### src/rtl/ram_map_pkg.sv
// Shared address map of the fast-domain data RAM port: base, depth, control
// registers, arbiter owner encoding and the mapped-address predicate.
package ram_map_pkg;

  localparam logic [63:0] RAM_BASE   = 64'd206800;
  localparam logic [63:0] RAM_DEPTH  = 64'd1200;
  localparam logic [63:0] CTRL0_ADDR = 64'd411698;
  localparam logic [63:0] CTRL1_ADDR = 64'd411699;

  typedef enum logic [1:0] {
    IDLE = 2'd0,
    OWN0 = 2'd1,
    OWN1 = 2'd2
  } owner_e;

  // The base check comes first so addresses below RAM_BASE never reach the
  // subtraction; an address below the base would otherwise wrap around.
  function automatic logic mapped(input logic [63:0] addr);
    logic in_ram;
    in_ram = (addr >= RAM_BASE) && ((addr - RAM_BASE) < RAM_DEPTH);
    return in_ram || (addr == CTRL0_ADDR) || (addr == CTRL1_ADDR);
  endfunction

endpackage

### src/rtl/ram_addr_decode.sv
// Combinational mapped/unmapped check for one requester's word address.
module ram_addr_decode
  import ram_map_pkg::*;
#(
  parameter int WIDTH = 32
) (
  input  logic [WIDTH-1:0] addr,
  output logic             hit
);

  logic [63:0] addr_ext;

  assign addr_ext = 64'(addr);
  assign hit      = mapped(addr_ext);

endmodule

### src/rtl/ram_port_arbiter.sv
// Two-requester arbiter for the fast-domain RAM port with burst-bounded
// tenure, write gating on unmapped addresses and a one-cycle read response.
module ram_port_arbiter
  import ram_map_pkg::*;
#(
  parameter int WIDTH     = 32,
  parameter int MAX_BURST = 4
) (
  input  logic             clk,
  input  logic             rst,
  input  logic             req0_i,
  input  logic [WIDTH-1:0] addr0_i,
  input  logic [WIDTH-1:0] wdata0_i,
  input  logic             we0_i,
  input  logic             req1_i,
  input  logic [WIDTH-1:0] addr1_i,
  input  logic [WIDTH-1:0] wdata1_i,
  input  logic             we1_i,
  output logic             gnt0_o,
  output logic             gnt1_o,
  output logic             rvalid0_o,
  output logic             rvalid1_o,
  output logic [WIDTH-1:0] rdata0_o,
  output logic [WIDTH-1:0] rdata1_o,
  output logic             err0_o,
  output logic             err1_o,
  output logic [WIDTH-1:0] ram_addr_o,
  output logic [WIDTH-1:0] ram_wdata_o,
  output logic             ram_enw_o,
  input  logic [WIDTH-1:0] ram_rdata_i,
  output owner_e           dbg_state
);

  localparam logic [3:0] MAX_B4 = 4'(MAX_BURST);
  localparam logic [4:0] MAX_B5 = 5'(MAX_BURST);

  owner_e     state;
  logic       last_owner;
  logic [3:0] beats;
  logic       hit0;
  logic       hit1;
  logic       gnt0;
  logic       gnt1;
  logic       burst_done;

  ram_addr_decode #(.WIDTH(WIDTH)) u_dec0 (.addr(addr0_i), .hit(hit0));
  ram_addr_decode #(.WIDTH(WIDTH)) u_dec1 (.addr(addr1_i), .hit(hit1));

  // Handshake: a beat transfers in every cycle where req_k and gnt_k are both
  // high. While req_k is high without gnt_k the requester holds addr/wdata/we;
  // it may drop req_k before a grant without side effects.
  assign gnt0 = (state == OWN0) && req0_i;
  assign gnt1 = (state == OWN1) && req1_i;

  assign gnt0_o    = gnt0;
  assign gnt1_o    = gnt1;
  assign dbg_state = state;

  // ">=" rather than "==" so a lone owner whose count has saturated still
  // yields on the next beat once the other side starts requesting.
  assign burst_done = ({1'b0, beats} + 5'd1) >= MAX_B5;

  always_comb begin
    ram_addr_o  = '0;
    ram_wdata_o = '0;
    ram_enw_o   = 1'b0;
    if (gnt0) begin
      ram_addr_o  = addr0_i;
      ram_wdata_o = wdata0_i;
      ram_enw_o   = we0_i && hit0;
    end else if (gnt1) begin
      ram_addr_o  = addr1_i;
      ram_wdata_o = wdata1_i;
      ram_enw_o   = we1_i && hit1;
    end
  end

  always_ff @(posedge clk or posedge rst) begin
    if (rst) begin
      state      <= IDLE;
      last_owner <= 1'b1;
      beats      <= '0;
      rvalid0_o  <= 1'b0;
      rvalid1_o  <= 1'b0;
      rdata0_o   <= '0;
      rdata1_o   <= '0;
      err0_o     <= 1'b0;
      err1_o     <= 1'b0;
    end else begin
      rvalid0_o <= gnt0;
      rvalid1_o <= gnt1;
      if (gnt0) begin
        rdata0_o <= (we0_i || !hit0) ? '0 : ram_rdata_i;
        err0_o   <= !hit0;
      end
      if (gnt1) begin
        rdata1_o <= (we1_i || !hit1) ? '0 : ram_rdata_i;
        err1_o   <= !hit1;
      end

      case (state)
        IDLE: begin
          if (req0_i && req1_i) begin
            state <= last_owner ? OWN0 : OWN1;
          end else if (req0_i) begin
            state <= OWN0;
          end else if (req1_i) begin
            state <= OWN1;
          end
        end
        OWN0: begin
          if (!req0_i) begin
            state      <= req1_i ? OWN1 : IDLE;
            beats      <= '0;
            last_owner <= 1'b0;
          end else if (burst_done && req1_i) begin
            state      <= OWN1;
            beats      <= '0;
            last_owner <= 1'b0;
          end else if (beats != MAX_B4) begin
            beats <= beats + 4'd1;
          end
        end
        OWN1: begin
          if (!req1_i) begin
            state      <= req0_i ? OWN0 : IDLE;
            beats      <= '0;
            last_owner <= 1'b1;
          end else if (burst_done && req0_i) begin
            state      <= OWN0;
            beats      <= '0;
            last_owner <= 1'b1;
          end else if (beats != MAX_B4) begin
            beats <= beats + 4'd1;
          end
        end
        default: begin
          state <= IDLE;
          beats <= '0;
        end
      endcase
    end
  end

endmodule

### config.mk
export PLATFORM = ihp-sg13g2
export DESIGN_NAME = ram_port_arbiter
export DESIGN_NICKNAME = d
export VERILOG_FILES = /design/src/rtl/ram_map_pkg.sv /design/src/rtl/ram_addr_decode.sv /design/src/rtl/ram_port_arbiter.sv
export SDC_FILE = /design/constraint.sdc
export NUM_CORES = 1
export LEC_CHECK = 0
export BUFFER_PORTS_ARGS = -buffer_cell sg13g2_buf_4
export CORE_MARGIN = 20
export CORE_UTILIZATION = 50
export CTS_BUF_LIST = sg13g2_buf_8
export CTS_CLUSTER_SIZE = 7
export DETAILED_ROUTE_END_ITERATION = 12
export GPL_TIMING_DRIVEN = 0
export PLACE_DENSITY_LB_ADDON = 0.08
export SLEW_MARGIN = 20
export SYNTH_ARGS = -nofsm -noshare
export SYNTH_HDL_FRONTEND = slang
export SYNTH_SLANG_ARGS = --single-unit
### constraint.sdc
create_clock -name clk -period 4.18 [get_ports clk]
set_input_delay 0.627 -clock clk [delete_from_list [all_inputs] [get_ports clk]]
set_output_delay 0.627 -clock clk [all_outputs]
set_load 0.005 [all_outputs]
### ihp-sg13g2_excerpts/config.mk
# Excerpt of ihp-sg13g2/config.mk
# A value set with ?= is a default, which the design's own settings replace.
export DONT_USE_CELLS += \
sg13g2_lgcp_1 \
sg13g2_sighold \
sg13g2_slgcp_1 \
sg13g2_dfrbp_2
export CORE_MARGIN ?= 17.5
export PLACE_DENSITY ?= 0.65
export MIN_ROUTING_LAYER    ?= Metal2
export MAX_ROUTING_LAYER    ?= Metal5
### ihp-sg13g2_excerpts/tech.lef
# Excerpt of ihp-sg13g2/lef/sg13g2_tech.lef
LAYER Metal1
  TYPE ROUTING ;
  DIRECTION HORIZONTAL ;
  PITCH 0.42 ;
  WIDTH 0.16 ;
END Metal1
LAYER Metal2
  TYPE ROUTING ;
  DIRECTION VERTICAL ;
  PITCH 0.48 ;
  WIDTH 0.20 ;
END Metal2
LAYER Metal3
  TYPE ROUTING ;
  DIRECTION HORIZONTAL ;
  PITCH 0.42 ;
  WIDTH 0.20 ;
END Metal3
LAYER Metal4
  TYPE ROUTING ;
  DIRECTION VERTICAL ;
  PITCH 0.48 ;
  WIDTH 0.20 ;
END Metal4
LAYER Metal5
  TYPE ROUTING ;
  DIRECTION HORIZONTAL ;
  PITCH 0.42 ;
  WIDTH 0.20 ;
END Metal5
# Excerpt of ihp-sg13g2/lef/sg13g2_stdcell.lef
SITE CoreSite
  CLASS CORE ;
  SIZE 0.48 BY 3.78 ;
END CoreSite
### ihp-sg13g2_excerpts/setRC.tcl
# Excerpt of ihp-sg13g2/setRC.tcl
# Resistance in kohm and capacitance in pF, per um of wire. Final timing uses extracted values instead.
set_layer_rc -layer Metal2 -resistance 2.53519E-03 -capacitance 1.69121E-04
set_layer_rc -layer Metal3 -resistance 1.54329E-03 -capacitance 1.82832E-04
set_layer_rc -layer Metal4 -resistance 6.31424E-04 -capacitance 1.66454E-04
set_layer_rc -layer Metal5 -resistance 6.84051E-04 -capacitance 8.57431E-05
set_wire_rc -signal -resistance 2.07259E-03 -capacitance 1.73072E-04
set_wire_rc -clock -resistance 2.48603E-03 -capacitance 1.44812E-04
### ihp-sg13g2_excerpts/cells.lib
/* Excerpt of the cell library that the flow read, with its values unchanged. It holds, for a
   selection of cell families, the type with the most instances after synthesis of the first run.
   Some cells of the worst setup path after layout of the first run are included. Some of that
   path's arcs have their delay table, in full. Everything else is left out. */
/* ihp-sg13g2/lib/sg13g2_stdcell_typ_1p20V_25C.lib */
library (sg13g2_stdcell_typ_1p20V_25C) {
  delay_model : table_lookup;
  capacitive_load_unit (1,pf);
  leakage_power_unit : "1pW";
  time_unit : "1ns";
  voltage_unit : "1V";
  nom_temperature : 25;
  nom_voltage : 1.2;
  operating_conditions (sg13g2_stdcell_typ_1p20V_25C) {
    process : 1;
    temperature : 25;
    voltage : 1.2;
  }
  lu_table_template (TIMING_DELAY_7x7ds1) {
    variable_1 : input_net_transition;
    variable_2 : total_output_net_capacitance;
  }
  cell (sg13g2_a22oi_1) {
    area : 10.8486;
    cell_leakage_power : 138.865;
    pin (Y) {
      direction : "output";
      function : "!((A1*A2)+(B1*B2))";
    }
    pin (A1) {
      direction : "input";
      capacitance : 0.00310361;
      rise_capacitance : 0.00308057;
      fall_capacitance : 0.00312665;
    }
    pin (A2) {
      direction : "input";
      capacitance : 0.00309569;
      rise_capacitance : 0.00314706;
      fall_capacitance : 0.00304433;
    }
    pin (B1) {
      direction : "input";
      capacitance : 0.00303787;
      rise_capacitance : 0.00317505;
      fall_capacitance : 0.0029007;
    }
    pin (B2) {
      direction : "input";
      capacitance : 0.00301539;
      rise_capacitance : 0.00307879;
      fall_capacitance : 0.002952;
    }
  }
  cell (sg13g2_buf_2) {
    area : 9.072;
    pin (X) {
      direction : "output";
      function : "A";
      timing () {
        related_pin : "A";
        timing_sense : positive_unate;
        timing_type : combinational;
        cell_rise (TIMING_DELAY_7x7ds1) {
          index_1 ("0.0186, 0.0966, 0.174, 0.3294, 0.6408, 1.263, 2.5074");
          index_2 ("0.001, 0.0468, 0.078, 0.1296, 0.216, 0.36, 0.6");
          values ( \
            "0.0560683, 0.126202, 0.169967, 0.241918, 0.362315, 0.562233, 0.895548", \
            "0.0935084, 0.164723, 0.20844, 0.280341, 0.400506, 0.601202, 0.934418", \
            "0.117733, 0.190429, 0.234213, 0.306203, 0.42641, 0.626761, 0.960431", \
            "0.152792, 0.229717, 0.272788, 0.344359, 0.46425, 0.664215, 0.997503", \
            "0.200937, 0.287749, 0.330368, 0.401223, 0.520785, 0.719891, 1.05289", \
            "0.26609, 0.368462, 0.411913, 0.48229, 0.601108, 0.800279, 1.13212", \
            "0.354724, 0.48041, 0.528316, 0.600564, 0.719995, 0.917843, 1.24889" \
          );
        }
      }
    }
    pin (A) {
      direction : "input";
      capacitance : 0.00261926;
      rise_capacitance : 0.002663;
      fall_capacitance : 0.00257552;
    }
  }
  cell (sg13g2_dfrbpq_1) {
    area : 48.9888;
    cell_leakage_power : 510.516;
    pin (Q) {
      direction : "output";
      function : "IQ";
    }
    pin (CLK) {
      direction : "input";
      capacitance : 0.00276968;
      rise_capacitance : 0.00296935;
      fall_capacitance : 0.00253673;
    }
    pin (D) {
      direction : "input";
      capacitance : 0.00141962;
      rise_capacitance : 0.00140953;
      fall_capacitance : 0.00142972;
    }
    pin (RESET_B) {
      direction : "input";
      capacitance : 0.00508666;
      rise_capacitance : 0.00509659;
      fall_capacitance : 0.00507838;
    }
    ff (IQ,IQN) {
      clear : "RESET_B'";
      clocked_on : "CLK";
      next_state : "D";
    }
  }
  cell (sg13g2_inv_1) {
    area : 5.4432;
    cell_leakage_power : 63.0032;
    pin (Y) {
      direction : "output";
      function : "!(A)";
      timing () {
        related_pin : "A";
        timing_sense : negative_unate;
        timing_type : combinational;
        cell_rise (TIMING_DELAY_7x7ds1) {
          index_1 ("0.0186, 0.0966, 0.174, 0.3294, 0.6408, 1.263, 2.5074");
          index_2 ("0.001, 0.0234, 0.039, 0.0648, 0.108, 0.18, 0.3");
          values ( \
            "0.0205647, 0.0848969, 0.128137, 0.199515, 0.318905, 0.518173, 0.849492", \
            "0.0398334, 0.127379, 0.172342, 0.243951, 0.363448, 0.563548, 0.894211", \
            "0.0494593, 0.16103, 0.211237, 0.285953, 0.405855, 0.604919, 0.93662", \
            "0.06145, 0.213087, 0.276414, 0.363301, 0.491278, 0.693125, 1.02497", \
            "0.0755205, 0.288689, 0.374069, 0.487653, 0.64212, 0.86334, 1.20383", \
            "0.0904964, 0.386189, 0.508826, 0.663145, 0.869187, 1.1435, 1.52963", \
            "0.103076, 0.507299, 0.680755, 0.904929, 1.19043, 1.56201, 2.05537" \
          );
        }
      }
    }
    pin (A) {
      direction : "input";
      capacitance : 0.00286745;
      rise_capacitance : 0.0029192;
      fall_capacitance : 0.00281571;
    }
  }
}
# Word level (Yosys, flattened, before mapping)
# Cells that the tools add are included.
[totals]
regBits = 75
output_inout_bits = 137
[op_classes]
addsub = 4
order_cmp = 5
eq_ne = 10
n_mux = 30
reduce_logical = 21
[ops]
columns = ["cell", "n"]
rows = [
  ["32-bit 2-to-1 mux", 6],
  ["32-bit by 19-bit == test with 1-bit output, second input constant", 4],
  ["64-bit by 11-bit less-than comparator with 1-bit output, second input constant", 2],
  ["32-bit by 18-bit subtractor with 33-bit output, second input constant", 2],
  ["32-bit by 18-bit >= comparator with 1-bit output, second input constant", 2],
  ["4-bit 2-to-1 mux", 5],
  ["2-bit 2-to-1 mux", 9],
  ["4-bit case mux with 3 select lines", 1],
  ["1-bit logical AND", 9],
  ["1-bit 2-to-1 mux", 7],
  ["1-bit logical OR", 6],
  ["3-bit by 2-bit != test with 1-bit output, second input constant", 2],
  ["2-bit case mux with 3 select lines", 1],
  ["3-bit AND reduction", 2],
  ["4-bit by 1-bit adder with 5-bit output, second input constant", 1],
  ["5-bit by 3-bit >= comparator with 1-bit output, second input constant", 1],
  ["4-bit by 1-bit adder with 4-bit output, second input constant", 1],
  ["4-bit by 3-bit != test with 1-bit output, second input constant", 1],
  ["4-bit != test, second input constant", 1],
  ["2-bit by 1-bit == test with 1-bit output, second input constant", 1],
  ["2-bit == test, second input constant", 1],
  ["1-bit zero test", 2],
  ["2-bit zero test", 1],
  ["1-bit case mux with 2 select lines", 1],
  ["2-bit nonzero test", 1],
]

# Logic depth before layout (Yosys ltp)
# Gate-level depths: netlist of the first run.
[depth]
word_depth = 8
mapped_depth = 10

# Modules after synthesis
# From an unflattened synthesis of the first run, not the netlist that was laid out.
[unflattened]
hier_cells = 564
area_unflattened_um2 = 8126.1
[by_module_without_submodules]
columns = ["mod", "instances", "cells_each", "area_each_um2"]
rows = [
  ["ram_port_arbiter", 1, 492, 7443.8],
  ["ram_addr_decode", 2, 36, 341.1],
]

# Worst setup path after synthesis of the first run
# Ideal clock, no wire load.
[synth_path]
path_type = "input -> output"
start = "in addr1_i[22]"
end = "out ram_enw_o"
t_arrival_ns = 1.579
path_slack_ns = 1.974
cell_stages = 8
n_path_buf = 2
cell_sequence = "or4_1 -> nor4_2 -> nand3_1 -> nor4_2 -> a21oi_2 -> buf_8 -> buf_16 -> o21ai_1"
[synth_between]
elab_chain_cells = 8
[synth_lines]
columns = ["element", "line_no", "source"]
rows = [
  ["from (decl)", "ram_port_arbiter.sv:16", "input logic [WIDTH-1:0] addr1_i,"],
  ["32-bit by 18-bit subtractor with 33-bit output", "ram_map_pkg.sv:20", "in_ram = (addr >= RAM_BASE) && ((addr - RAM_BASE) < RAM_DEPTH);"],
  ["64-bit by 11-bit less-than comparator with 1-bit output", "ram_map_pkg.sv:20", ""],
  ["1-bit logical AND", "ram_map_pkg.sv:20", ""],
  ["1-bit logical OR", "ram_map_pkg.sv:21", "return in_ram || (addr == CTRL0_ADDR) || (addr == CTRL1_ADDR);"],
  ["1-bit logical OR (*)", "ram_map_pkg.sv:21", ""],
  ["1-bit logical AND (*)", "ram_port_arbiter.sv:74", "ram_enw_o = we1_i && hit1;"],
  ["1-bit 2-to-1 mux (*)", "ram_port_arbiter.sv:71", "end else if (gnt1) begin"],
  ["1-bit 2-to-1 mux (*)", "ram_port_arbiter.sv:67", "if (gnt0) begin"],
  ["to (decl)", "ram_port_arbiter.sv:29", "output logic ram_enw_o,"],
]
# Mark *: on every way between the ends. The rest lies on a longest branch, timed or not.

# Final worst setup path of the first run
[layout_path]
start = "in req1_i"
end = "out ram_addr_o[20]"
[layout_between]
elab_chain_cells = 3
[layout_lines]
columns = ["element", "line_no", "source"]
rows = [
  ["from (decl)", "ram_port_arbiter.sv:15", "input logic req1_i,"],
  ["1-bit logical AND", "ram_port_arbiter.sv:53", "assign gnt1 = (state == OWN1) && req1_i;"],
  ["32-bit 2-to-1 mux", "ram_port_arbiter.sv:71", ""],
  ["32-bit 2-to-1 mux", "ram_port_arbiter.sv:67", ""],
  ["to (decl)", "ram_port_arbiter.sv:27", "output logic [WIDTH-1:0] ram_addr_o,"],
]
# Every way passes these cells.

# Use of the excerpt's cells after synthesis of the first run
[synth_cells_by_type]
columns = ["cell_type", "n", "area_um2"]
rows = [
  ["dfrbpq_1", 75, 3674.2],
  ["inv_1", 74, 402.8],
  ["a22oi_1", 66, 716.0],
  ["buf_2", 5, 45.4],
  ["types not in the excerpt (28)", 291, 3077.2],
  ["total", 511, 7915.5],
]

# Worst setup path after layout of the first run, arc by arc
# Loads are pin plus wire capacitance. Wire resistance can move a delay away from a plain table lookup.
[layout_path_start]
path_type = "input -> output"
input_arrival_ns = 0.6270
[layout_path_arcs]
columns = ["cell_type", "pins", "edge_in_out", "input_wire_delay_ns", "input_slew_ns", "fanout", "load_cap_pF", "arc_delay_ns", "out_arrival_ns"]
rows = [
  ["buf_4", "A->X", "rise->rise", 0.0001, 0.0003, 5, 0.0234, 0.0792, 0.7063],
  ["nand2_1", "B->Y", "rise->fall", 0.0003, 0.0383, 1, 0.0058, 0.0621, 0.7687],
  ["inv_1", "A->Y", "fall->rise", 0.0001, 0.0531, 2, 0.0103, 0.0601, 0.8289],
  ["nand2_1", "B->Y", "rise->fall", 0.0000, 0.0542, 1, 0.0055, 0.0661, 0.8950],
  ["buf_2", "A->X", "fall->fall", 0.0001, 0.0534, 6, 0.0322, 0.1190, 1.0141],
  ["inv_2", "A->Y", "fall->rise", 0.0007, 0.0617, 2, 0.0144, 0.0503, 1.0651],
  ["buf_1", "A->X", "rise->rise", 0.0001, 0.0426, 8, 0.0506, 0.2005, 1.2657],
  ["buf_2", "A->X", "rise->rise", 0.0004, 0.2107, 3, 0.0164, 0.1507, 1.4168],
  ["buf_1", "A->X", "rise->rise", 0.0001, 0.0500, 8, 0.0435, 0.1848, 1.6016],
  ["buf_2", "A->X", "rise->rise", 0.0003, 0.1820, 3, 0.0225, 0.1534, 1.7553],
  ["buf_1", "A->X", "rise->rise", 0.0006, 0.0602, 8, 0.0393, 0.1772, 1.9331],
  ["a22oi_1", "A2->Y", "rise->fall", 0.0010, 0.1653, 1, 0.0037, 0.1102, 2.0443],
  ["inv_1", "A->Y", "fall->rise", 0.0000, 0.0655, 1, 0.0061, 0.0501, 2.0944],
  ["buf_4", "A->X", "rise->rise", 0.0001, 0.0404, 1, 0.0146, 0.0936, 2.1881],
]
[layout_path_end]
t_arrival_ns = 2.1885
required_time_ns = 3.5530
path_slack_ns = 1.3645

==> summary.md, run 1 <==
| Metric | Value |
|---|---|
| HP Start | `rdata1_o[12]$_DFFE_PP0P_` |
| Peak supply drop | `0.003965 V` |
| Largest delay contributor family on the critical path | `buffers and inverters` |
| Post-CTS Hold Buffers | `0` |
| Worst Clk Skew | `about 0.0073 ns` |
| CTS Root Buffer Type | `buf_8` |
| Well Taps | `0` |
| Clock transition at path regs | `around 0.030 ns` |
| GRT Util Overall | `roughly 15%` |
| Cells after synthesis | `a little over 500` |
| First-pass GRT wire length | `about 46000 um` |
| Failing checks | `fanout limit` |
| CP max stage delay | `roughly 0.2 ns` |
| Starting Density | `52.25%` |
| Vias in the first global route | `5442` |
| H-tree levels | `4` |
| Worst setup SP type | `input pin` |
| Minimum clock period | `between 2 and 3 ns` |
| HP Class | `reg2reg` |
| Status | `finished with violations` |
| Sequential share of power | `a little over half` |
| Synth warn | `1` |
| Initial DRC Count | `approximately 420` |
| Routed Antenna Nets | `0` |
| Worst Tran Pin Value | `~0.30 ns` |
| Port Buffers | `~300` |
| Relative slew slack | `~90%` |
| Post-synth top area cell | `dfrbpq_1` |
| Critical Path Fanout Max | `8` |
| Crit Reg-Reg Endpoint | `rdata0_o[19]$_DFFE_PP0P_` |
| WHS Endpoint | `rdata1_o[12]$_DFFE_PP0P_` |
| Worst Setup End Kind | `output pin` |
| Worst path buffer plus inverter count | `11` |
| Final Hold Fails | `0` |
| Synth Cell Area | `around 8000 um^2` |
| Vias/cell | `around 6.2` |
| Maximum buffer depth of the clock tree | `2` |
| Seq cells post-synth | `75` |
| Syn_area_per_cell | `~15 um^2` |
| N_diodes | `0` |
| Initial antenna violation count | `0` |
| Area Overhead vs Synth | `64.99%` |
| Sequential-to-total area share from yosys stat | `between 40 and 50%` |
| Fill count | `a little over 500` |
| Routed wl Metal4 | `between 2000 and 2500 um` |
| Final setup viols | `0` |
| Worst Path Required | `around 3.6 ns` |
| CTS sink count | `75` |
| Hpwl dp | `about 27000 um` |
| Metal3 Wirelength | `about 13000 um` |
| Via count | `5506` |
| Largest net degree at the start of global routing | `17` |
| GPL Wtd Cong | `~0.64` |
| IO Count | `303` |
| Final Core Density | `a little under nine tenths` |
| WHS Path Cells | `2` |
| CP max-delay cell | `buf_1` |
| Die Span Y | `roughly 170 um` |
| Internal Power | `between 1500 and 2000 uW` |
| Post-CTS Setup Bufs | `0` |
| Net count, final | `about 1000` |
| P_sw | `389.9 uW` |
| R2r startpoint | `dbg_state[0]$_DFFE_PP0P_` |
| Max cap viols | `0` |
| Distinct cell type count after synthesis | `32` |
| Max-fanout violation count | `1` |
| Post-CTS sizing | `0` |
| Syn_nets | `a little under 700` |
| Routed wire length | `approximately 32000 um` |
| R2r worst-path depth | `12` |
| Setup CP Type | `in2out` |
| CTS tree | `built` |
| Clk network pwr share | `roughly a quarter` |
| Cells along the critical path | `buf_4 > nand2_1 > inv_1 > nand2_1 > buf_2 > inv_2 > buf_1 > buf_2 > buf_1 > buf_2 > buf_1 > a22oi_1 > inv_1 > buf_4` |
| F_max | `between 300 and 400 MHz` |
| Reg2reg setup slack | `about 2.4 ns` |
| Die Area | `~28000 um^2` |
| Sw Share | `20.56%` |
| Final Max Tran Viols | `0` |
| GRT overflow | `0` |
| Skew-Pair Late Insertion Delay | `around 0.23 ns` |
| Setup TNS | `0 ns` |
| DRT Metal2 WL | `about 17000 um` |
| Core Area | `about 15000 um^2` |
| Logic pwr share | `between 20% and 30%` |
| Share of the synthesized area in the top cell type | `46.42%` |
| Hold WS | `around 0.28 ns` |
| Ratio of cells with drive above 1 in the final layout | `between 30% and 40%` |
| Worst Path Arrival | `2.19 ns` |
| Main synth FF type | `dfrbpq_1` |
| Top cells by area, synth | `dfrbpq_1, a22oi_1, a21o_1` |
| Leakage power | `between 0.2 and 0.3 uW` |
| Pwr Density | `between 100 and 150 nW/um^2` |
| Most common cell in the netlist | `dfrbpq_1` |
| Die Wd | `between 150 and 200 um` |
| Num rows | `32` |
| Wire per inst | `about 36 um` |
| Total CTS buffers | `17` |
| Most common library cells after synthesis | `dfrbpq_1, inv_1, a22oi_1, nand2_1, o21ai_1` |
| Period utilization | `67.36%` |
| RSZ-0062 raised after global routing | `no` |
| Initial DRT Pass Iterations | `5` |
| DRC Markers | `0` |
## metrics by stage
| stage | cell area [um^2] | setup slack [ns] | cells | total power, uW |
|---|---|---|---|---|
| floorplan | 7918 | 1.974 | 511 | 1153 |
| global placement | 12290 | 1.551 | 812 | 1382 |
| detailed placement | 12640 | 1.369 | 860 | 1410 |
| CTS | 13060 | 1.370 | 882 | 1896 |
| global route | 13060 | 1.278 | 882 | 1957 |
| finish | 13060 | 1.364 | 882 | 1896 |
## tightest hold or removal path, delay by kind of cell, from the launching register on
kind	cells	cell delay, ns
AO/OA/AOI/OAI	1	0.04
flip-flops	1	0.18
AND/OR/NAND/NOR	1	0.04
## power groups by stage
stage	registers, uW	clock network [uW]	logic [uW]
detailed placement	1010	0	399
CTS	1000	492	401
floorplan	1010	0	141
finish	1000	489	403
global placement	1010	0	369
global route	1000	522	431
## layer usage
| metal | GRT usage [%] | share of wire, % |
|---|---|---|
| Metal2 | 40.21 | 53 |
| Metal3 | 21.65 | 40 |
| Metal4 | 1.348 | 6.9 |
| Metal5 | 0.1514 | 0.44 |
## how the worst max path moves through the flow
| stage | start | end | depth (start not counted) |
|---|---|---|---|
| detailed placement | req1_i | ram_addr_o[21] | 14 |
| floorplan | addr1_i[22] | ram_enw_o | 8 |
| global route | req1_i | ram_addr_o[19] | 14 |
| CTS | req1_i | ram_addr_o[21] | 14 |
| finish | req1_i | ram_addr_o[20] | 14 |
| global placement | rst | rvalid1_o$_DFF_PP0_ | 2 |
## cell families (layout without fill, tap and decap cells)
| family | count (synthesis) | in the layout | share of synthesized area [%] |
|---|---|---|---|
| simple gates | 162 | 162 | 20.15 |
| mux | 2 | 2 | 0.4584 |
| xor+xnor | 1 | 1 | 0.1834 |
| flops | 75 | 75 | 46.42 |
| compound gates | 156 | 156 | 21.26 |
| buf+inv | 115 | 486 | 11.53 |
## flip-flops by register name (all words and copies together), names as in the netlist
register,count
rdata0_o,32
beats,4
err0_o,1
last_owner,1
rvalid0_o,1
rvalid1_o,1
err1_o,1
rdata1_o,32
dbg_state,2
## cells in the final DEF (no fill, tap or decap), types with 6 or more instances in the layout
| cell type | n |
|---|---|
| dfrbpq_1 | 75 |
| o21ai_1 | 43 |
| nand3b_1 | 35 |
| nand2_1 | 43 |
| nor2b_1 | 34 |
| nor3_1 | 13 |
| buf_8 | 22 |
| nor4_1 | 6 |
| buf_1 | 74 |
| nor2_1 | 8 |
| inv_1 | 79 |
| a22oi_1 | 66 |
| a21oi_1 | 7 |
| a21o_1 | 37 |
| buf_4 | 302 |
## layout make-up
class / instances / area (um^2) / area share [%]
sequential: 75 / 3674 / 28.12
inverter: 75 / 410.1 / 3.139
buffer: 40 / 502.6 / 3.847
clock buffer: 17 / 401.0 / 3.069
timing repair buffer: 349 / 4717 / 36.11
multi-input combinational: 321 / 3331 / 25.50
clock inverter: 5 / 27.22 / 0.2083
No activity file was read; power rests on OpenSTA's default activity.
==> inputs of run 2 (changes only) <==
Settings changed: CORE_UTILIZATION 50 to 42.
Clock period 4.18 ns to 2.55 ns, I/O delays scaled along.
==> summary.md, run 2 (same netlist as run 1, synthesis figures left out) <==
| Metric | Value |
|---|---|
| Minimum clock period | `~2.3 ns` |
| Top Usage Layer GRT | `Metal2` |
| Clock transition at path regs | `around 0.03 ns` |
| Largest regs | `rdata0_o (32), rdata1_o (32), beats (4)` |
| Final Hold Fails | `0` |
| Port Buffers | `around 300` |
| Net count, final | `1044` |
| Largest net degree at the start of global routing | `17` |
| HP Start | `rdata1_o[11]$_DFFE_PP0P_` |
| GRT overflow | `0` |
| Worst Setup End Kind | `output pin` |
| GPL Wtd Cong | `~0.64` |
| Period utilization | `90.37%` |
| Max-fanout violation count | `1` |
| Worst setup SP type | `flip-flop` |
| Initial antenna violation count | `0` |
| Relative slew slack | `between 80% and 90%` |
| Vias/cell | `~6` |
| Routed Antenna Nets | `0` |
| Area Overhead vs Synth | `64.92%` |
| F_max | `around 430 MHz` |
| Fin cells | `about 880` |
| Hpwl dp | `between 20000 and 30000 um` |
| Cells along the critical path | `buf_2 > nand2_1 > inv_1 > nand2_1 > buf_2 > inv_2 > buf_2 > buf_2 > buf_1 > buf_2 > buf_1 > a22oi_1 > inv_1 > buf_4` |
| Largest delay contributor family on the critical path | `buffers and inverters` |
| N_diodes | `0` |
| Worst Clk Skew | `0.002248 ns` |
| Post-CTS Setup Bufs | `0` |
| First-pass GRT wire length | `~43000 um` |
| Commonest non-fill, non-tap cell in the layout | `buf_4` |
| CTS Root Buffer Type | `buf_8` |
| Vias in the first global route | `roughly 5400` |
| GR Layer Usage Metal4 | `less than 1%` |
| CP max stage delay | `around 0.2 ns` |
| Final Worst Setup Slack | `0.2455 ns` |
| Setup CP Type | `reg2out` |
| Worst path buffer plus inverter count | `11` |
| Max cap viols | `0` |
| Skew-Pair Late Insertion Delay | `0.23 ns` |
| GRT Util Overall | `between 10% and 20%` |
| Final Max Tran Viols | `0` |
| Worst Path Required | `2.17 ns` |
| Worst slack, placed | `0.2236 ns` |
| DP Cell Count | `approximately 860` |
| Initial DRC Count | `between 200 and 300` |
| Critical Path Fanout Max | `8` |
| Routed wire length | `about 30000 um` |
| Total CTS buffers | `17` |
| Worst Path Arrival | `approximately 1.9 ns` |
| Fill count | `around 800` |
| Initial DRT Pass Iterations | `4` |
| Die Span Y | `177.3 um` |
| Pwr Density | `approximately 240 nW/um^2` |
| CTS sink count | `between 70 and 80` |
| Status | `finished with violations` |
| Num rows | `35` |
| Maximum buffer depth of the clock tree | `2` |
| Well Taps | `0` |
| Peak supply drop | `0.008057 V` |
| Starting Density | `a little over two fifths` |
| CTS tree | `built` |
| Placed Area | `roughly 13000 um^2` |
| Die Area | `31440 um^2` |
| Ratio of cells with drive above 1 in the final layout | `between 30% and 40%` |
| Failing checks | `fanout limit` |
| Crit. Startpoint | `dbg_state[1]$_DFFE_PP0P_` |
| Final setup viols | `0` |
| Setup TNS | `0 ns` |
| Fin area | `~13000 um^2` |
| IO Count | `between 300 and 400` |
| Crit path top cell by count | `buf_2` |
| H-tree levels | `4` |
| Die Wd | `about 180 um` |
| Core Area | `roughly 18000 um^2` |
| Leakage power | `roughly 0.45 uW` |
| RSZ-0062 raised after global routing | `no` |
| HP Class | `reg2reg` |
| R2r startpoint | `dbg_state[0]$_DFFE_PP0P_` |
| Wire per inst | `roughly 34 um` |
| Via count | `between 5000 and 6000` |
| GR Layer Usage Metal2 | `33.53%` |
| Worst Tran Pin Value | `0.2512 ns` |
| GRT Metal3 Usage | `between 10% and 20%` |
| DRC Markers | `0` |
| Most frequent cells in the layout | `buf_4, inv_1, dfrbpq_1` |
| CP max-delay cell | `buf_1` |
-- run 2: stage by stage --
step	utilization, %	hold WS [ns]	power [uW]
6_report	72.15	0.2856	3108
5_1_grt	72.15	0.3022	3210
4_1_cts	72.14	0.2867	3113
3_5_place_dp	69.77	0.2781	2308
3_3_place_gp	67.89	0.2747	2265
2_1_floorplan	-	0.2697	1889
-- run 2: worst reg2reg max path, delay by kind of cell, from the launching register on --
family          cells  stage delay, ns
simple gates        4            0.37
compound gates      2            0.26
flops               1            0.20
buf+inv             6            0.80
-- run 2: layout make-up --
class / instances / area (um^2) / share of cell area [%]
Buffer: 40 / 502.6 / 3.849
Clock inverter: 5 / 27.22 / 0.2084
Clock buffer: 17 / 401.0 / 3.071
Timing Repair Buffer: 348 / 4712 / 36.08
Multi-Input combinational cell: 321 / 3331 / 25.51
Inverter: 75 / 410.1 / 3.140
Sequential cell: 75 / 3674 / 28.14
-- run 2: what timing repair did --
item / in CTS / in global routing
endpoints found under the setup margin: 0 / 7
hold buffers: 0 / 0
gates resized for setup: 0 / 1
-- run 2: path summary, 6_finish.rpt --
check	endpoint	slack, ns	cells after the start
min in group asynchronous	rdata0_o[30]$_DFFE_PP0P_	0.60	3
max	ram_addr_o[16]	0.25	14
min reg2reg	rdata1_o[11]$_DFFE_PP0P_	0.29	2
max in group asynchronous	rdata1_o[1]$_DFFE_PP0P_	1.48	5
min	rdata1_o[11]$_DFFE_PP0P_	0.29	2
max reg2reg	rdata0_o[27]$_DFFE_PP0P_	0.81	12
-- run 2: power by group --
| group | total, uW | internal (uW) | switching (uW) |
|---|---|---|---|
| registers | 1640 | 1630 | 16.7 |
| clock network | 808 | 490 | 317 |
| logic | 656 | 351 | 305 |
-- run 2: metal layers --
| metal | wire length [um] | part of all wire [%] | up-vias |
|---|---|---|---|
| Metal4 | 1636 | 5.5 | 0 |
| Metal2 | 15930 | 53 | 2488 |
| Metal3 | 12300 | 41 | 219 |
| Metal1 | - | - | 2569 |
| Metal5 | 0 | 0 | - |
